[src/rtl/wb_uart_host_pkg.sv]
// wb_uart_host_pkg
// Shared definitions for the Wishbone UART host: register byte offsets,
// STATUS bit indices, TX/RX FSM state encodings, the minimum baud divisor
// and a divisor clamp helper.
package wb_uart_host_pkg;

  // Register byte offsets within the 16-byte window
  localparam logic [3:0] REG_TXDATA = 4'h0;
  localparam logic [3:0] REG_RXDATA = 4'h4;
  localparam logic [3:0] REG_STATUS = 4'h8;
  localparam logic [3:0] REG_DIV    = 4'hC;

  // STATUS bit positions
  localparam int unsigned ST_TX_BUSY    = 0;
  localparam int unsigned ST_RX_VALID   = 1;
  localparam int unsigned ST_RX_OVERRUN = 2;
  localparam int unsigned ST_FRAME_ERR  = 3;
  localparam int unsigned ST_TX_DROP    = 4;
  localparam int unsigned STATUS_W      = 5;

  // Smallest usable divisor; keeps the RX half-bit wait non-zero
  localparam logic [15:0] DIV_MIN = 16'd4;

  typedef enum logic [1:0] {
    TX_IDLE,
    TX_START,
    TX_DATA,
    TX_STOP
  } tx_state_e;

  typedef enum logic [1:0] {
    RX_IDLE,
    RX_START,
    RX_DATA,
    RX_STOP
  } rx_state_e;

  function automatic logic [15:0] clamp_div(input logic [15:0] d);
    return (d < DIV_MIN) ? DIV_MIN : d;
  endfunction

endpackage

[src/rtl/uart_rx_core.sv]
// uart_rx_core
// 8N1 receiver: 2-flop synchronizer, start-bit validation at mid-bit,
// eight LSB-first data samples and a stop-bit check.
// Ports:
//   clk, rst_n   clock, synchronous active-low reset
//   rx           asynchronous serial input
//   div          clock cycles per bit (latched at each start edge)
//   byte_valid   1-cycle pulse, byte_data holds a good byte
//   byte_data    last correctly framed byte
//   frame_err    1-cycle pulse when the stop bit samples low
module uart_rx_core
  import wb_uart_host_pkg::*;
(
  input  logic        clk,
  input  logic        rst_n,
  input  logic        rx,
  input  logic [15:0] div,
  output logic        byte_valid,
  output logic [7:0]  byte_data,
  output logic        frame_err
);

  logic        sync1;
  logic        rx_s;
  logic        rx_prev;
  rx_state_e   state;
  logic [15:0] cnt;
  logic [15:0] div_q;
  logic [15:0] half_m1;
  logic [15:0] full_m1;
  logic [2:0]  bit_idx;
  logic [7:0]  shreg;

  assign half_m1 = {1'b0, div_q[15:1]} - 16'd1;
  assign full_m1 = div_q - 16'd1;

  always_ff @(posedge clk) begin
    if (!rst_n) begin
      sync1      <= 1'b1;
      rx_s       <= 1'b1;
      rx_prev    <= 1'b1;
      state      <= RX_IDLE;
      cnt        <= '0;
      div_q      <= DIV_MIN;
      bit_idx    <= '0;
      shreg      <= '0;
      byte_valid <= 1'b0;
      byte_data  <= '0;
      frame_err  <= 1'b0;
    end else begin
      sync1      <= rx;
      rx_s       <= sync1;
      rx_prev    <= rx_s;
      byte_valid <= 1'b0;
      frame_err  <= 1'b0;
      case (state)
        RX_IDLE: begin
          if (rx_prev && !rx_s) begin
            state <= RX_START;
            cnt   <= '0;
            div_q <= div;
          end
        end
        RX_START: begin
          if (cnt == half_m1) begin
            cnt <= '0;
            // Line back high at mid start bit: a glitch, not a frame
            if (rx_s) begin
              state <= RX_IDLE;
            end else begin
              state   <= RX_DATA;
              bit_idx <= '0;
            end
          end else begin
            cnt <= cnt + 16'd1;
          end
        end
        RX_DATA: begin
          if (cnt == full_m1) begin
            cnt   <= '0;
            shreg <= {rx_s, shreg[7:1]};
            if (bit_idx == 3'd7) begin
              state <= RX_STOP;
            end else begin
              bit_idx <= bit_idx + 3'd1;
            end
          end else begin
            cnt <= cnt + 16'd1;
          end
        end
        RX_STOP: begin
          if (cnt == full_m1) begin
            cnt   <= '0;
            state <= RX_IDLE;
            if (rx_s) begin
              byte_valid <= 1'b1;
              byte_data  <= shreg;
            end else begin
              frame_err <= 1'b1;
            end
          end else begin
            cnt <= cnt + 16'd1;
          end
        end
        default: state <= RX_IDLE;
      endcase
    end
  end

endmodule

[src/rtl/wb_uart_host.sv]
// wb_uart_host
// Wishbone-slave UART peer for an on-chip core: 8N1 transmit and receive,
// one-byte holding registers, sticky error flags, programmable divisor.
// Ports:
//   wb_clk_i, wb_rst_ni        clock, synchronous active-low reset
//   wbs_stb_i/cyc_i/we_i       Wishbone classic strobe, cycle, write enable
//   wbs_sel_i, wbs_adr_i       byte lanes, address
//   wbs_dat_i, wbs_dat_o       write / read data
//   wbs_ack_o                  1-cycle acknowledge
//   uart_tx                    serial out (idle high)
//   uart_rx                    asynchronous serial in
//   irq                        mirrors rx_valid
module wb_uart_host
  import wb_uart_host_pkg::*;
#(
  parameter logic [31:0] BASE_ADDR = 32'h3000_0000,
  parameter logic [15:0] CLK_DIV   = 16'd434
) (
  input  logic        wb_clk_i,
  input  logic        wb_rst_ni,
  input  logic        wbs_stb_i,
  input  logic        wbs_cyc_i,
  input  logic        wbs_we_i,
  input  logic [3:0]  wbs_sel_i,
  input  logic [31:0] wbs_adr_i,
  input  logic [31:0] wbs_dat_i,
  output logic        wbs_ack_o,
  output logic [31:0] wbs_dat_o,
  output logic        uart_tx,
  input  logic        uart_rx,
  output logic        irq
);

  logic                addr_hit;
  logic                served;
  logic                req;
  logic                wr;
  logic                rd;
  logic [3:0]          reg_off;
  logic [31:0]         rdata;
  logic [15:0]         div_wr;
  logic [STATUS_W-1:0] status;

  logic [15:0] div;
  logic        rx_valid;
  logic        rx_overrun;
  logic        frame_err_flag;
  logic        tx_drop;
  logic [7:0]  rx_byte;

  tx_state_e   tx_state;
  logic [15:0] tx_cnt;
  logic [15:0] tx_div;
  logic [2:0]  tx_bit;
  logic [7:0]  tx_shift;
  logic        tx_busy;
  logic        tx_wr;
  logic        tx_start;

  logic        rx_byte_valid;
  logic [7:0]  rx_new_byte;
  logic        rx_frame_err;

  logic        unused_inputs;
  assign unused_inputs = ^{wbs_adr_i[1:0], wbs_dat_i[31:16], wbs_sel_i[3:2]};

  // One ack per strobe assertion: 'served' stays set until stb/cyc drop,
  // so a held strobe is acknowledged only once.
  assign addr_hit = (wbs_adr_i[31:4] == BASE_ADDR[31:4]);
  assign req      = wbs_stb_i && wbs_cyc_i && addr_hit && !served;
  assign wr       = req && wbs_we_i;
  assign rd       = req && !wbs_we_i;
  assign reg_off  = {wbs_adr_i[3:2], 2'b00};

  assign tx_busy  = (tx_state != TX_IDLE);
  assign tx_wr    = wr && (reg_off == REG_TXDATA) && wbs_sel_i[0];
  assign tx_start = tx_wr && !tx_busy;
  assign irq      = rx_valid;

  always_comb begin
    status                = '0;
    status[ST_TX_BUSY]    = tx_busy;
    status[ST_RX_VALID]   = rx_valid;
    status[ST_RX_OVERRUN] = rx_overrun;
    status[ST_FRAME_ERR]  = frame_err_flag;
    status[ST_TX_DROP]    = tx_drop;
  end

  always_comb begin
    rdata = '0;
    case (reg_off)
      REG_RXDATA: rdata = {24'h0, rx_byte};
      REG_STATUS: rdata = {{(32-STATUS_W){1'b0}}, status};
      REG_DIV:    rdata = {16'h0, div};
      default:    rdata = '0;
    endcase
  end

  always_comb begin
    div_wr = div;
    if (wbs_sel_i[0]) div_wr[7:0]  = wbs_dat_i[7:0];
    if (wbs_sel_i[1]) div_wr[15:8] = wbs_dat_i[15:8];
  end

  uart_rx_core u_rx (
    .clk        (wb_clk_i),
    .rst_n      (wb_rst_ni),
    .rx         (uart_rx),
    .div        (div),
    .byte_valid (rx_byte_valid),
    .byte_data  (rx_new_byte),
    .frame_err  (rx_frame_err)
  );

  // Bus interface and register file
  always_ff @(posedge wb_clk_i) begin
    if (!wb_rst_ni) begin
      wbs_ack_o      <= 1'b0;
      wbs_dat_o      <= '0;
      served         <= 1'b0;
      div            <= CLK_DIV;
      rx_valid       <= 1'b0;
      rx_overrun     <= 1'b0;
      frame_err_flag <= 1'b0;
      tx_drop        <= 1'b0;
      rx_byte        <= '0;
    end else begin
      wbs_ack_o <= req;
      wbs_dat_o <= rd ? rdata : '0;

      if (!(wbs_stb_i && wbs_cyc_i)) begin
        served <= 1'b0;
      end else if (req) begin
        served <= 1'b1;
      end

      if (wr && (reg_off == REG_DIV)) begin
        div <= clamp_div(div_wr);
      end

      // W1C clears come first so a same-cycle event still sets the flag
      if (wr && (reg_off == REG_STATUS) && wbs_sel_i[0]) begin
        if (wbs_dat_i[ST_RX_OVERRUN]) rx_overrun     <= 1'b0;
        if (wbs_dat_i[ST_FRAME_ERR])  frame_err_flag <= 1'b0;
        if (wbs_dat_i[ST_TX_DROP])    tx_drop        <= 1'b0;
      end

      // A byte landing in the same cycle as an RXDATA read replaces the
      // consumed one rather than counting as an overrun.
      if (rx_byte_valid) begin
        if (rx_valid && !(rd && (reg_off == REG_RXDATA))) begin
          rx_overrun <= 1'b1;
        end else begin
          rx_byte  <= rx_new_byte;
          rx_valid <= 1'b1;
        end
      end else if (rd && (reg_off == REG_RXDATA)) begin
        rx_valid <= 1'b0;
      end

      if (rx_frame_err) frame_err_flag <= 1'b1;
      if (tx_wr && tx_busy) tx_drop <= 1'b1;
    end
  end

  // Transmitter FSM
  always_ff @(posedge wb_clk_i) begin
    if (!wb_rst_ni) begin
      tx_state <= TX_IDLE;
      uart_tx  <= 1'b1;
      tx_cnt   <= '0;
      tx_div   <= DIV_MIN;
      tx_bit   <= '0;
      tx_shift <= '0;
    end else begin
      case (tx_state)
        TX_IDLE: begin
          uart_tx <= 1'b1;
          if (tx_start) begin
            tx_state <= TX_START;
            uart_tx  <= 1'b0;
            tx_cnt   <= '0;
            tx_div   <= div;
            tx_shift <= wbs_dat_i[7:0];
          end
        end
        TX_START: begin
          if (tx_cnt == tx_div - 16'd1) begin
            tx_cnt   <= '0;
            tx_state <= TX_DATA;
            tx_bit   <= '0;
            uart_tx  <= tx_shift[0];
          end else begin
            tx_cnt <= tx_cnt + 16'd1;
          end
        end
        TX_DATA: begin
          if (tx_cnt == tx_div - 16'd1) begin
            tx_cnt <= '0;
            if (tx_bit == 3'd7) begin
              tx_state <= TX_STOP;
              uart_tx  <= 1'b1;
            end else begin
              tx_bit   <= tx_bit + 3'd1;
              tx_shift <= {1'b0, tx_shift[7:1]};
              uart_tx  <= tx_shift[1];
            end
          end else begin
            tx_cnt <= tx_cnt + 16'd1;
          end
        end
        TX_STOP: begin
          if (tx_cnt == tx_div - 16'd1) begin
            tx_cnt   <= '0;
            tx_state <= TX_IDLE;
          end else begin
            tx_cnt <= tx_cnt + 16'd1;
          end
        end
        default: begin
          tx_state <= TX_IDLE;
          uart_tx  <= 1'b1;
        end
      endcase
    end
  end

endmodule

[config.mk]
export PLATFORM = asap7
export DESIGN_NAME = wb_uart_host
export DESIGN_NICKNAME = d
export VERILOG_FILES = /design/src/rtl/wb_uart_host_pkg.sv /design/src/rtl/uart_rx_core.sv /design/src/rtl/wb_uart_host.sv
export SDC_FILE = /design/constraint.sdc
export NUM_CORES = 1
export LEC_CHECK = 0
export CAP_MARGIN = 20
export CORE_MARGIN = 1
export CORE_UTILIZATION = 50
export CORNER = BC
export DETAILED_ROUTE_END_ITERATION = 8
export DONT_BUFFER_PORTS = 1
export GPL_ROUTABILITY_DRIVEN = 0
export PLACE_DENSITY = 0.68
export SKIP_CTS_REPAIR_TIMING = 1
export SLEW_MARGIN = 20
export SYNTH_ARGS = -nofsm -noshare
export SYNTH_HDL_FRONTEND = slang
export SYNTH_SLANG_ARGS = --single-unit
export TNS_END_PERCENT = 10
[constraint.sdc]
# times in ps, capacitances in fF
create_clock -name wb_clk_i -period 340 [get_ports wb_clk_i]
set_input_delay 17 -clock wb_clk_i [delete_from_list [all_inputs] [get_ports wb_clk_i]]
set_output_delay 17 -clock wb_clk_i [all_outputs]
set_load 2 [all_outputs]
==> results of run 1 <==
kinds of logic (layout without fill, tap and decap cells):
logic type	after synthesis	count (layout)	share of synthesized area, %
simple gates	331	331	25.5
fa+ha+maj	1	1	0.106
buf+inv	184	252	8.41
xor+xnor	81	81	10.5
flops	150	150	35.4
compound gates	212	212	20.0
other cells	1	16	0.0354
worst max-delay path, delay by kind of cell (launching register included):
family / cells / cell delay (ps)
compound gates: 2 / 68
xor+xnor: 1 / 21
buf+inv: 1 / 23
flops: 1 / 50
simple gates: 5 / 147
synth_stat cells, drive strengths merged:
cell	number	area (sq um)
DFFHQN	150	43.7
OA31	3	0.656
AO32	1	0.117
AOI22	1	0.146
AND5	21	2.80
TIELO	1	0.0437
AO221	2	0.292
OR3	24	2.10
OR5	5	0.583
NOR2	30	2.62
MAJ	1	0.131
AO21	34	2.97
AND3	48	4.27
AND2	31	3.06
NAND2	104	9.10
AO211	2	0.467
NAND3	4	0.642
INV	112	4.90
OR4	13	1.33
XNOR2	43	6.91
AND4	30	3.06
XOR2	38	6.09
AOI221	2	0.408
AOI211	10	1.75
OR2	19	1.66
OA21	29	2.96
NOR3	2	0.321
BUF	72	5.50
OAI21	16	1.87
AOI21	19	2.22
OA211	93	10.8
through the flow:
stage | hold WS, ps | worst slack (ps)
finish | 1.40 | 23.7
global route | 0.146 | 16.2
CTS | -45.0 | 27.3
detailed placement | 21.2 | 23.1
global placement | 21.1 | 25.7
floorplan | 20.6 | 33.2
layer usage:
metal | part of all wire [%] | track usage (%)
M2 | 42 | 20.8
M3 | 46 | 15.0
M4 | 10 | 3.36
M5 | 1.7 | 2.02
M6 | 0 | 0
M7 | 0 | 0
layout make-up:
class / count / area [sq um]
fill: 1256 / 105
multi-input combinational: 625 / 69.4
sequential: 150 / 43.7
timing repair buffer: 109 / 8.47
inverter: 112 / 4.90
clock buffer: 22 / 4.30
tap: 114 / 3.32
clock inverter: 9 / 0.802
tie: 16 / 0.700
cell usage in the layout, fill, tap and decap left out, types with 3 or more instances in the layout:
cell type,instances
OR2x2,19
NOR2x1,30
XOR2x2,38
AND3x2,5
OA31x2,3
OA211x2,93
BUFx10,16
OR3x1,24
INVx5,5
OA21x2,29
INVx1,112
NAND3x1,4
AOI211x1,10
AND3x1,43
AND4x1,30
AO21x1,34
NAND2x1,104
BUFx2,85
DFFHQNx1,150
TIELOx1,16
AOI21x1,19
XNOR2x2,42
AND2x4,6
OR4x1,13
AND2x2,25
OR5x1,5
BUFx3,24
OAI21x1,16
AND5x1,19
INVx3,4
registers in the layout, summed over array words and instances, names as in the netlist, 2 cells and up:
| signal | flops |
|---|---|
| u_rx.div_q | 16 |
| tx_state | 2 |
| tx_div | 16 |
| u_rx.shreg | 8 |
| u_rx.bit_idx | 3 |
| tx_cnt | 16 |
| rx_byte | 8 |
| u_rx.state | 2 |
| wbs_dat_o | 16 |
| div | 16 |
| u_rx.cnt | 16 |
| tx_shift | 8 |
| tx_bit | 3 |
| u_rx.byte_data | 8 |
where the power goes:
group | switching [mW] | internal, mW | leakage, nW
combinational | 0.0743 | 0.0787 | 65.1
clock | 0.277 | 0.367 | 4.67
sequential | 0.00921 | 0.675 | 24.3
total | 0.361 | 1.12 | 94.0
path summary, 6_finish.rpt:
check | startpoint | to | slack [ps] | depth (start not counted)
worst max-delay path | tx_div[1] | tx_cnt[8] | 24 | 9
worst min-delay path | wbs_dat_i[2] | rx_overrun | 1 | 5
worst max register to register | tx_div[1] | tx_cnt[8] | 24 | 9
worst min register to register | u_rx.sync1 | u_rx.rx_s | 32 | 1
==> summary by stage, run 1 <==
STA
Setup repair after global routing left no endpoint under its margin. The minimum period implied by the final worst setup slack is 316 ps. The final count of pins violating max slew is 0. The largest clock skew in the final design is between 4 and 5 ps. In this run the tightest slew margin relative to its limit is slightly below 60%. The count of final setup violators is 0.

The share of the cycle needed by the critical path after routing is a little over 90%. Summed over all failing endpoints, the final setup total negative slack is 0 ps. The highest achievable clock rate is ~3200 MHz. At the pin with the least slew margin, the transition time is approximately 130 ps. The hold violation total from the final report is 0.

GRT
The via count of the first global-routing pass is a little over 7000. Global routing finished with a remaining overflow of 0. The largest net degree at the start of global routing is 97. The wire length of the first global-routing pass is 3510 um. Across every metal layer, demand over resource in global routing totals ~8.4%.

Final layout
The net count of the finished layout is about 1100. Cells with a size suffix above 1 make up about two fifths of the layout. The number of standard cells in the final layout excluding fillers is ~1200.

The repair_antennas step left the layout with diodes totalling 0. The finished cells cover approximately 140 sq um. The area growth from synthesis to layout is 9.76%. The fraction of the core area covered by cells at the end of the flow is 56.3%.

Floorplan
The I/O pin total is 109. From left edge to right edge, the die measures about 18 um. The number of rows in the core area is between 50 and 60.

The die covers between 300 and 400 sq um. The initial core utilization is about half. The total core area is 241 sq um. The die height is 17.7 um.

Placement
The total half-perimeter wirelength after legalization and detailed placement is ~1600 um. The total of buffers placed on input and output ports is 0. After detailed placement, the design holds a cell count of about 1000.

The total cell area at the placement stage is around 120 sq um.

Logic synthesis
Summing every instance area after synthesis gives between 100 and 150 sq um. Averaged over all synthesized cells, the footprint is between 0.1 and 0.15 sq um. The post-synthesis instance total is 960. The number of synthesized register bits is 150.

The part of the Yosys area used for sequential elements is between 30% and 40%. For this run, the number of Yosys warnings is 1. The number of distinct library cells after synthesis is 38.

Power and ir drop
Summed over all cells, the static leakage comes to approximately 94 nW. The maximum vdd ir drop is about 3.9 mV. Total power for the finished layout comes to 1.48 mW.

The power density over the cells is about 11000 mW/mm^2.

CTS
The clock net in this run drives a total of 150 sinks. Clock tree synthesis selected as its root buffer the cell BUFx4. The H-tree was split into 4 levels. Clock-pin slew was measured on the worst setup and hold paths at approximately 12 ps. The source-to-sink clock delay at the later pin of the worst-skew pair is 63 ps. The clock tree from TritonCTS is built. The maximum count of clock buffers along a single path is 2. Buffers inserted during clock tree synthesis total 17.

Job
The number of maximum-capacitance violations is 0.

Setup path
Walking the worst path, the cells encountered are AND5x1 -> BUFx3 -> AND2x2 -> XNOR2x2 -> AND5x1 -> AND4x1 -> NOR2x1 -> OA21x2 -> OA211x2. STA classifies the critical path startpoint as a flip-flop. STA classifies the critical path endpoint as a flip-flop. The cell at the slowest stage of the critical path is DFFHQNx1. The data arrival time of the critical path is between 300 and 400 ps. Along the worst path, the maximum fanout reaches 13. Among the stages of the critical path, the cell type that occurs most often is AND5x1. In this design, the stage delay of the slowest critical-path cell is around 50 ps. The critical path is of the flip-flop to flip-flop type. The endpoint required time on the critical path is roughly 400 ps.

Route
Wire segments on M3 add up to approximately 1100 um in the final route. The number of iterations in the first detailed-routing pass is 4. After detailed routing, the wire length on M2 is between 900 and 1000 um. The detail route stage leaves a number of antenna-violating nets equal to 0. The wire length on M4 is ~230 um. The count of routing violations after the opening detailed-route iteration is approximately 280. Dividing the detail-routed via count by the number of cells gives about 7.3. Dividing the detail-routed wire length by the instance count gives 2.01 um. The sum of routed wire length over all layers is about 2300 um. The number of vias in the routed layout is around 8500.

For this run, design rule violations remaining after detail routing come to 0.

Run status
The run finished with clean final reports.

Min path
The path class of the lowest-slack min-delay path is input pin to flip-flop.
Power figures use the tool's default switching activity.
==> run 2, diff against run 1 <==
--- a/config.mk
+++ b/config.mk
@@ -12,7 +12,7 @@
 export DETAILED_ROUTE_END_ITERATION = 8
 export DONT_BUFFER_PORTS = 1
 export GPL_ROUTABILITY_DRIVEN = 0
-export PLACE_DENSITY = 0.68
+export PLACE_DENSITY = 0.73
 export SKIP_CTS_REPAIR_TIMING = 1
 export SLEW_MARGIN = 20
 export SYNTH_ARGS = -nofsm -noshare
==> run 2 against run 1 <==
Against the previous run: die area unchanged; non-clock buffer count rose by 2; global-route usage rose by 0.080 points; cell count up 0.26%; total power grew 8.3%; first-iteration DRC count shrank 7.8%; critical path depth down 1; sequential power about the same; design area rose by 1.3%; largest cell class unchanged.
==> summary by stage, run 2 (synthesis results as in run 1) <==
Final layout
Summing all flip-flop and latch instances after layout gives 43.7 sq um. Leaving out fill and tap cells, the most frequent cells in the layout are 150 x DFFHQNx1, 112 x INVx1, 104 x NAND2x1, 93 x OA211x2, 89 x BUFx2. The leading cell type in the layout, fill and taps excluded is DFFHQNx1. Fill cells in the final layout number approximately 1200. The layout cell share with drive strength beyond 1 is 39.0%. The net count of the finished layout is ~1100. The number of antenna diodes in the final layout is 0. Cells fill a little under three fifths of the core in the end.

Once layout is done, the placed cells without fillers occupy between 100 and 150 sq um. In the final layout, the multi-input gates occupy approximately 69 sq um. The area growth from synthesis to layout is 11.1%.

STA
The final count of pins violating max slew is 0. Setup repair after global routing left no endpoint under its margin. Measured against its own limit, the worst slew margin works out to between 20% and 30%. Timing would allow up to 3140 MHz. The minimum period implied by the final worst setup slack is approximately 320 ps. Dividing the final minimum period by the clock period gives 93.7%.

The count of final setup violators is 0. The transition time at the pin with the least slew margin is approximately 240 ps. Clock skew on the completed layout was measured at 5.32 ps. The hold violation total from the final report was 0. The final sum of negative setup slack is 0 ps.

CTS
The maximum count of clock buffers along a single path is 2. The clock tree synthesis step divided the H-tree into 4 levels. After clock tree synthesis, the clock-pin slew on the worst setup and hold paths is 15 ps.

The clock tree root buffer cell is BUFx4. At the later pin of the worst-skew pair, clock insertion delay measures about 65 ps. Counting the buffers created by CTS gives 17. Clock tree synthesis found a total of 150 sinks. TritonCTS built the clock tree.

Setup path
The worst setup path is launched from a flip-flop. The largest fanout of any net on the critical path is 16. At the worst endpoint, the arrival time is around 380 ps. The signal on the critical path passes through AND5x2 -> AND5x1 -> XNOR2x2 -> OR4x1 -> OR5x1 -> AND3x1 -> OA21x2 -> AND2x4.

The cell at the slowest stage of the critical path is AND5x2. Data on the critical path is required at its endpoint by just under 400 ps. The largest stage delay on the critical path is roughly 47 ps.

By startpoint and endpoint, the worst setup path is classified as flip-flop to flip-flop. The endpoint type of the worst setup path is a flip-flop.

Route
The average via count per standard cell is 7.33. In this run the remaining antenna-violating nets after routing total 0. The pre-antenna-repair detailed-routing pass consisted of 4 iterations.

For this block, wires on M2 add up to 943 um. Detailed routing placed a total of between 1000 and 1500 um of wire on M3. The routed design has around 2400 um of wire.

The routed design uses 232 um of M4 wire. The mean routed wirelength per cell is just over 2 um. The count of routing violations after the opening detailed-route iteration is 259. The number of DRC violations after detailed routing is 0. The number of vias in the routed layout is approximately 8500.

GRT
Entering global routing, the biggest net connects 97 pins. The via count of the first global-routing pass is between 7000 and 8000. The sum of overflow across all layers after global routing is 0. The first global-routing pass estimated about 3500 um of wire.

The overall fraction of global-route tracks in use is under 10%.

Run status
The run finished with clean final reports.

Floorplan
The die covers 314 sq um. The initial core utilization is 51.3%. The floorplan step set the die height to 17.7 um. The total core area is between 200 and 250 sq um. The initialized floorplan defines between 50 and 60 standard-cell rows. The I/O pin total is 109.

The die extent in x is ~18 um.

Power and ir drop
For this design the ratio of total power to cell area is 11700 mW/mm^2. IR analysis of the VDD net gives a maximum drop of 6.33 mV. The total power after layout is between 1.5 and 2 mW. The static leakage power is 95.0 nW.

Placement
The total of buffers placed on input and output ports is 0. Summed over all nets, the half-perimeter wirelength after detailed placement is around 1600 um. The total cell area at the placement stage is between 100 and 150 sq um.

Job
The number of maximum-capacitance violations is 0.

Min path
The min-delay analysis places its worst path in the category input pin to flip-flop.
-- run 2: final cells by class --
class,count,share of cell area [%]
multi-input combinational,625,50.5
sequential,150,31.9
timing repair buffer,111,6.13
clock buffer,22,3.75
inverter,112,3.57
tap,114,2.42
clock inverter,10,1.25
tie,16,0.510
-- run 2: power by group --
group,internal (mW),switching (mW)
Clock,0.459,0.307
Combinational,0.0803,0.0764
Sequential,0.675,0.00814
Total,1.21,0.392
-- run 2: per-stage QoR --
step / instances / hold WS [ps] / setup WS, ps
5_1_grt: 1160 / 0.0114 / 14.7
4_1_cts: 1071 / -45.8 / 27.9
2_1_floorplan: 975 / 20.6 / 33.2
3_3_place_gp: 1039 / 21.0 / 31.1
3_5_place_dp: 1039 / 21.2 / 30.0
6_report: 1160 / 3.03 / 21.5
-- run 2: worst paths after layout --
| path | start | to | slack (ps) | depth (start not counted) |
|---|---|---|---|---|
| min | wbs_dat_i[3] | div[3] | 3 | 4 |
| min reg2reg | u_rx.sync1 | u_rx.rx_s | 30 | 1 |
| max | u_rx.div_q[4] | u_rx.cnt[15] | 21 | 8 |
| max reg2reg | u_rx.div_q[4] | u_rx.cnt[15] | 21 | 8 |
-- run 2: critical path, delay by kind of cell (launching register included) --
family	cells	cell delay [ps]
AND/OR/NAND/NOR	6	196
flip-flops	1	41
AO/OA/AOI/OAI	1	37
XOR/XNOR	1	26
-- run 2: metal layers --
metal	global-route usage, %	vias up	share of wire (%)
M4	3.04	39	9.8
M5	2.19	0	1.5
M7	0	-	0
M3	15.7	428	49
M2	20.6	4630	40
M6	0	0	0
M1	-	3408	-
==> run 3, diff against run 2 <==
--- a/config.mk
+++ b/config.mk
@@ -9,9 +9,11 @@
 export CORE_MARGIN = 1
 export CORE_UTILIZATION = 50
 export CORNER = BC
+export CTS_BUF_LIST = BUFx4_ASAP7_75t_R
 export DETAILED_ROUTE_END_ITERATION = 8
 export DONT_BUFFER_PORTS = 1
 export GPL_ROUTABILITY_DRIVEN = 0
+export MAX_ROUTING_LAYER = M5
 export PLACE_DENSITY = 0.73
 export SKIP_CTS_REPAIR_TIMING = 1
 export SLEW_MARGIN = 20
==> run 3 against run 2 <==
Against the previous run: highest routed layer unchanged; global-route usage up 2.4 points; fmax rose by 1.4%; routed wire length down 0.59%; critical path depth unchanged; die area is the same; core utilization shrank 1.7 points; combinational power hardly changed; worst setup slack better by 4.3 ps; design area is 2.9% lower; cell count down 0.78%.
==> summary by stage, run 3 (synthesis results as in run 1) <==
STA
Setup violations remaining at the end of the flow were counted as 0. The final count of pins violating max slew is 0. The minimum period implied by the final worst setup slack is approximately 310 ps. In the finished design, the share of the clock period the worst path needs comes to slightly above 90%. The highest achievable clock rate is ~3200 MHz. The largest clock skew in the final design is between 5 and 6 ps. Setup repair after global routing left no endpoint under its margin. In this run the tightest slew margin relative to its limit is 29.9%. The hold violation total from the final report came to 0. Adding up every negative setup slack in the final design gives 0 ps. For the pin with the worst max-slew slack, the measured transition is about 220 ps. In the post-route analysis, the smallest setup slack over all paths is 25.7 ps.

Min path
The path class of the lowest-slack min-delay path is input pin to flip-flop. For hold timing, the worst endpoint is div[4]. The worst hold path begins at wbs_sel_i[0]. Counting instances, the worst hold path has a depth of 4.

CTS
In this run, CTS created clock tree buffers numbering 17. The clock tree from TritonCTS is built. The source-to-sink clock delay at the later pin of the worst-skew pair is between 50 and 60 ps. The H-tree depth is 4. Clock-pin slew was measured on the worst setup and hold paths at between 15 and 20 ps. The longest clock path from root to sink contains 2 buffers. The clock tree root buffer cell is BUFx4.

For this design, the sink count on the clock tree is 150.

Setup path
Data on the critical path arrives at its endpoint at about 370 ps. STA classifies the critical path startpoint as a flip-flop. In this run the critical register-to-register path is captured at tx_cnt[8]. The endpoint required time on the critical path is approximately 400 ps. The launch instance of the worst register-to-register path is tx_div[2]. The critical path class is flip-flop to flip-flop. The slack of the worst reg-to-reg path is 26 ps. The worst reg-to-reg path cell count is 8.

In this run the worst setup path begins at tx_div[2]. Of all nets on the critical path, the largest fanout is 13. The worst setup path is captured at a flip-flop.

Final layout
Once layout is complete, the cells apart from fillers number 1151. The leading cell type in the layout, fill and taps excluded is DFFHQNx1. The number of antenna diodes in the final layout is 0.

Leaving out fill and tap cells, the most frequent cells in the layout are 150 x DFFHQNx1, 112 x INVx1, 104 x NAND2x1, 93 x OA211x2, 80 x BUFx2. The area growth from synthesis to layout is 7.88%. The layout cell share with drive strength beyond 1 is between 30% and 40%. The net count of the finished layout is about 1100.

Route
The number of routed nets with antenna violations is 0. After detailed routing, the number of remaining DRC violations is 0. The total length of routed M3 wires is roughly 1100 um. After detailed routing, the wire length on M2 is roughly 980 um.

After the first detailed-routing iteration, the DRC count stood at 274. The routed design uses between 200 and 250 um of M4 wire. Summing over every cut layer, the via total after detailed routing is roughly 8500. The mean routed wirelength per cell is approximately 2 um. The sum of routed wire length over all layers is around 2300 um. Before antenna repair, the detailed router went through 4 iterations.

The average via count per standard cell is 7.36.

Floorplan
For this configuration, the core starts out at a cell density of 51.3%. The number of rows in the core area is 57. The die height is between 15 and 20 um. The area of the die is ~310 sq um. The I/O pin total is approximately 110. The total core area is roughly 240 sq um.

The die is 17.7 um wide.

Run status
The flow ran to the end, and the final reports show no timing, DRC or antenna violations.

Power and ir drop
Overall power consumption after layout is estimated at between 1 and 1.5 mW. In this run the static leakage power is slightly above 90 nW. The worst-case IR drop observed on VDD is 5.77 mV. For this design the ratio of total power to cell area is between 9000 and 10000 mW/mm^2.

Placement
In this run, placement finished with an instance count of 1039. The total half-perimeter wirelength after legalization and detailed placement is between 1500 and 2000 um. Buffers placed on the I/O ports in this run total 0. Prior to clock tree synthesis, the placed netlist has a worst setup slack of 24.7 ps.

Job
Max-cap violations in this run came to 0.

GRT
The wire length of the first global-routing pass is 3500 um. The via count of the first global-routing pass is roughly 7200. The overall fraction of global-route tracks in use is between 10 and 15%. Entering global routing, the biggest net connects between 90 and 100 pins. The sum of overflow across all layers after global routing is 0.
## run 3: cell types whose count changed in the layout (fill, tap and decap cells not counted)
cell          previous run  this run
INVx6                    2         0
INVx3                    2         3
INVx2                    0         2
INVx8                    1         0
INVx4                    0         2
BUFx10                  16         0
BUFx24                   3         0
BUFx2                   89        80
CKINVDCx6p67             1         0
BUFx4                    1        18
INVx5                    2         5
BUFx12                   2         0
## run 3: worst max path at each step
stage / endpoint / slack [ps] / depth (start not counted)
finish: tx_cnt[8] / 26 / 8
global route: u_rx.cnt[15] / 19 / 9
CTS: tx_cnt[8] / 28 / 8
detailed placement: tx_cnt[8] / 25 / 8
global placement: tx_cnt[8] / 27 / 9
floorplan: tx_bit[1] / 33 / 10
## run 3: metrics by stage
| stage | hold slack (ps) | util [%] | area [sq um] |
|---|---|---|---|
| after global routing | 1.11 | 55.3 | 133 |
| final | 1.18 | 55.3 | 133 |
| after detailed placement | 21.2 | 51.4 | 124 |
| after CTS | -41.6 | 52.9 | 127 |
| after floorplan | 20.6 | - | 124 |
| after global placement | 21.0 | 51.4 | 124 |
## run 3: metal layers
metal / global-route usage (%) / part of all wire, % / up-vias
M2: 20.5 / 42 / 4623
M6: - / 0 / 0
M4: 2.85 / 9.0 / 42
M7: - / 0 / -
M5: 2.25 / 1.7 / 0
M1: - / - / 3391
M3: 15.4 / 48 / 410
## run 3: cell type report
cell class / instances / area [sq um]
inverter: 112 / 4.90
clock buffer: 18 / 1.84
timing repair buffer: 102 / 7.76
tie: 16 / 0.700
multi-input combinational: 625 / 69.4
clock inverter: 14 / 1.66
tap: 114 / 3.32
sequential: 150 / 43.7
fill: 1234 / 108
## run 3: power by group
group          total, mW  switching, mW  internal, mW
Sequential         0.678        0.00811         0.670
Combinational      0.156         0.0763        0.0794
Clock              0.425          0.271         0.153
Total               1.26          0.356         0.903
## run 3: worst max-delay path, cell delays in order (launching register included)
cell and delay (ps):
DFFHQNx1 52, AND5x1 42, AND5x1 38, XNOR2x2 25, AND5x1 25, AND4x1 39, NOR2x1 22, OA21x2 34
OA211x2 34
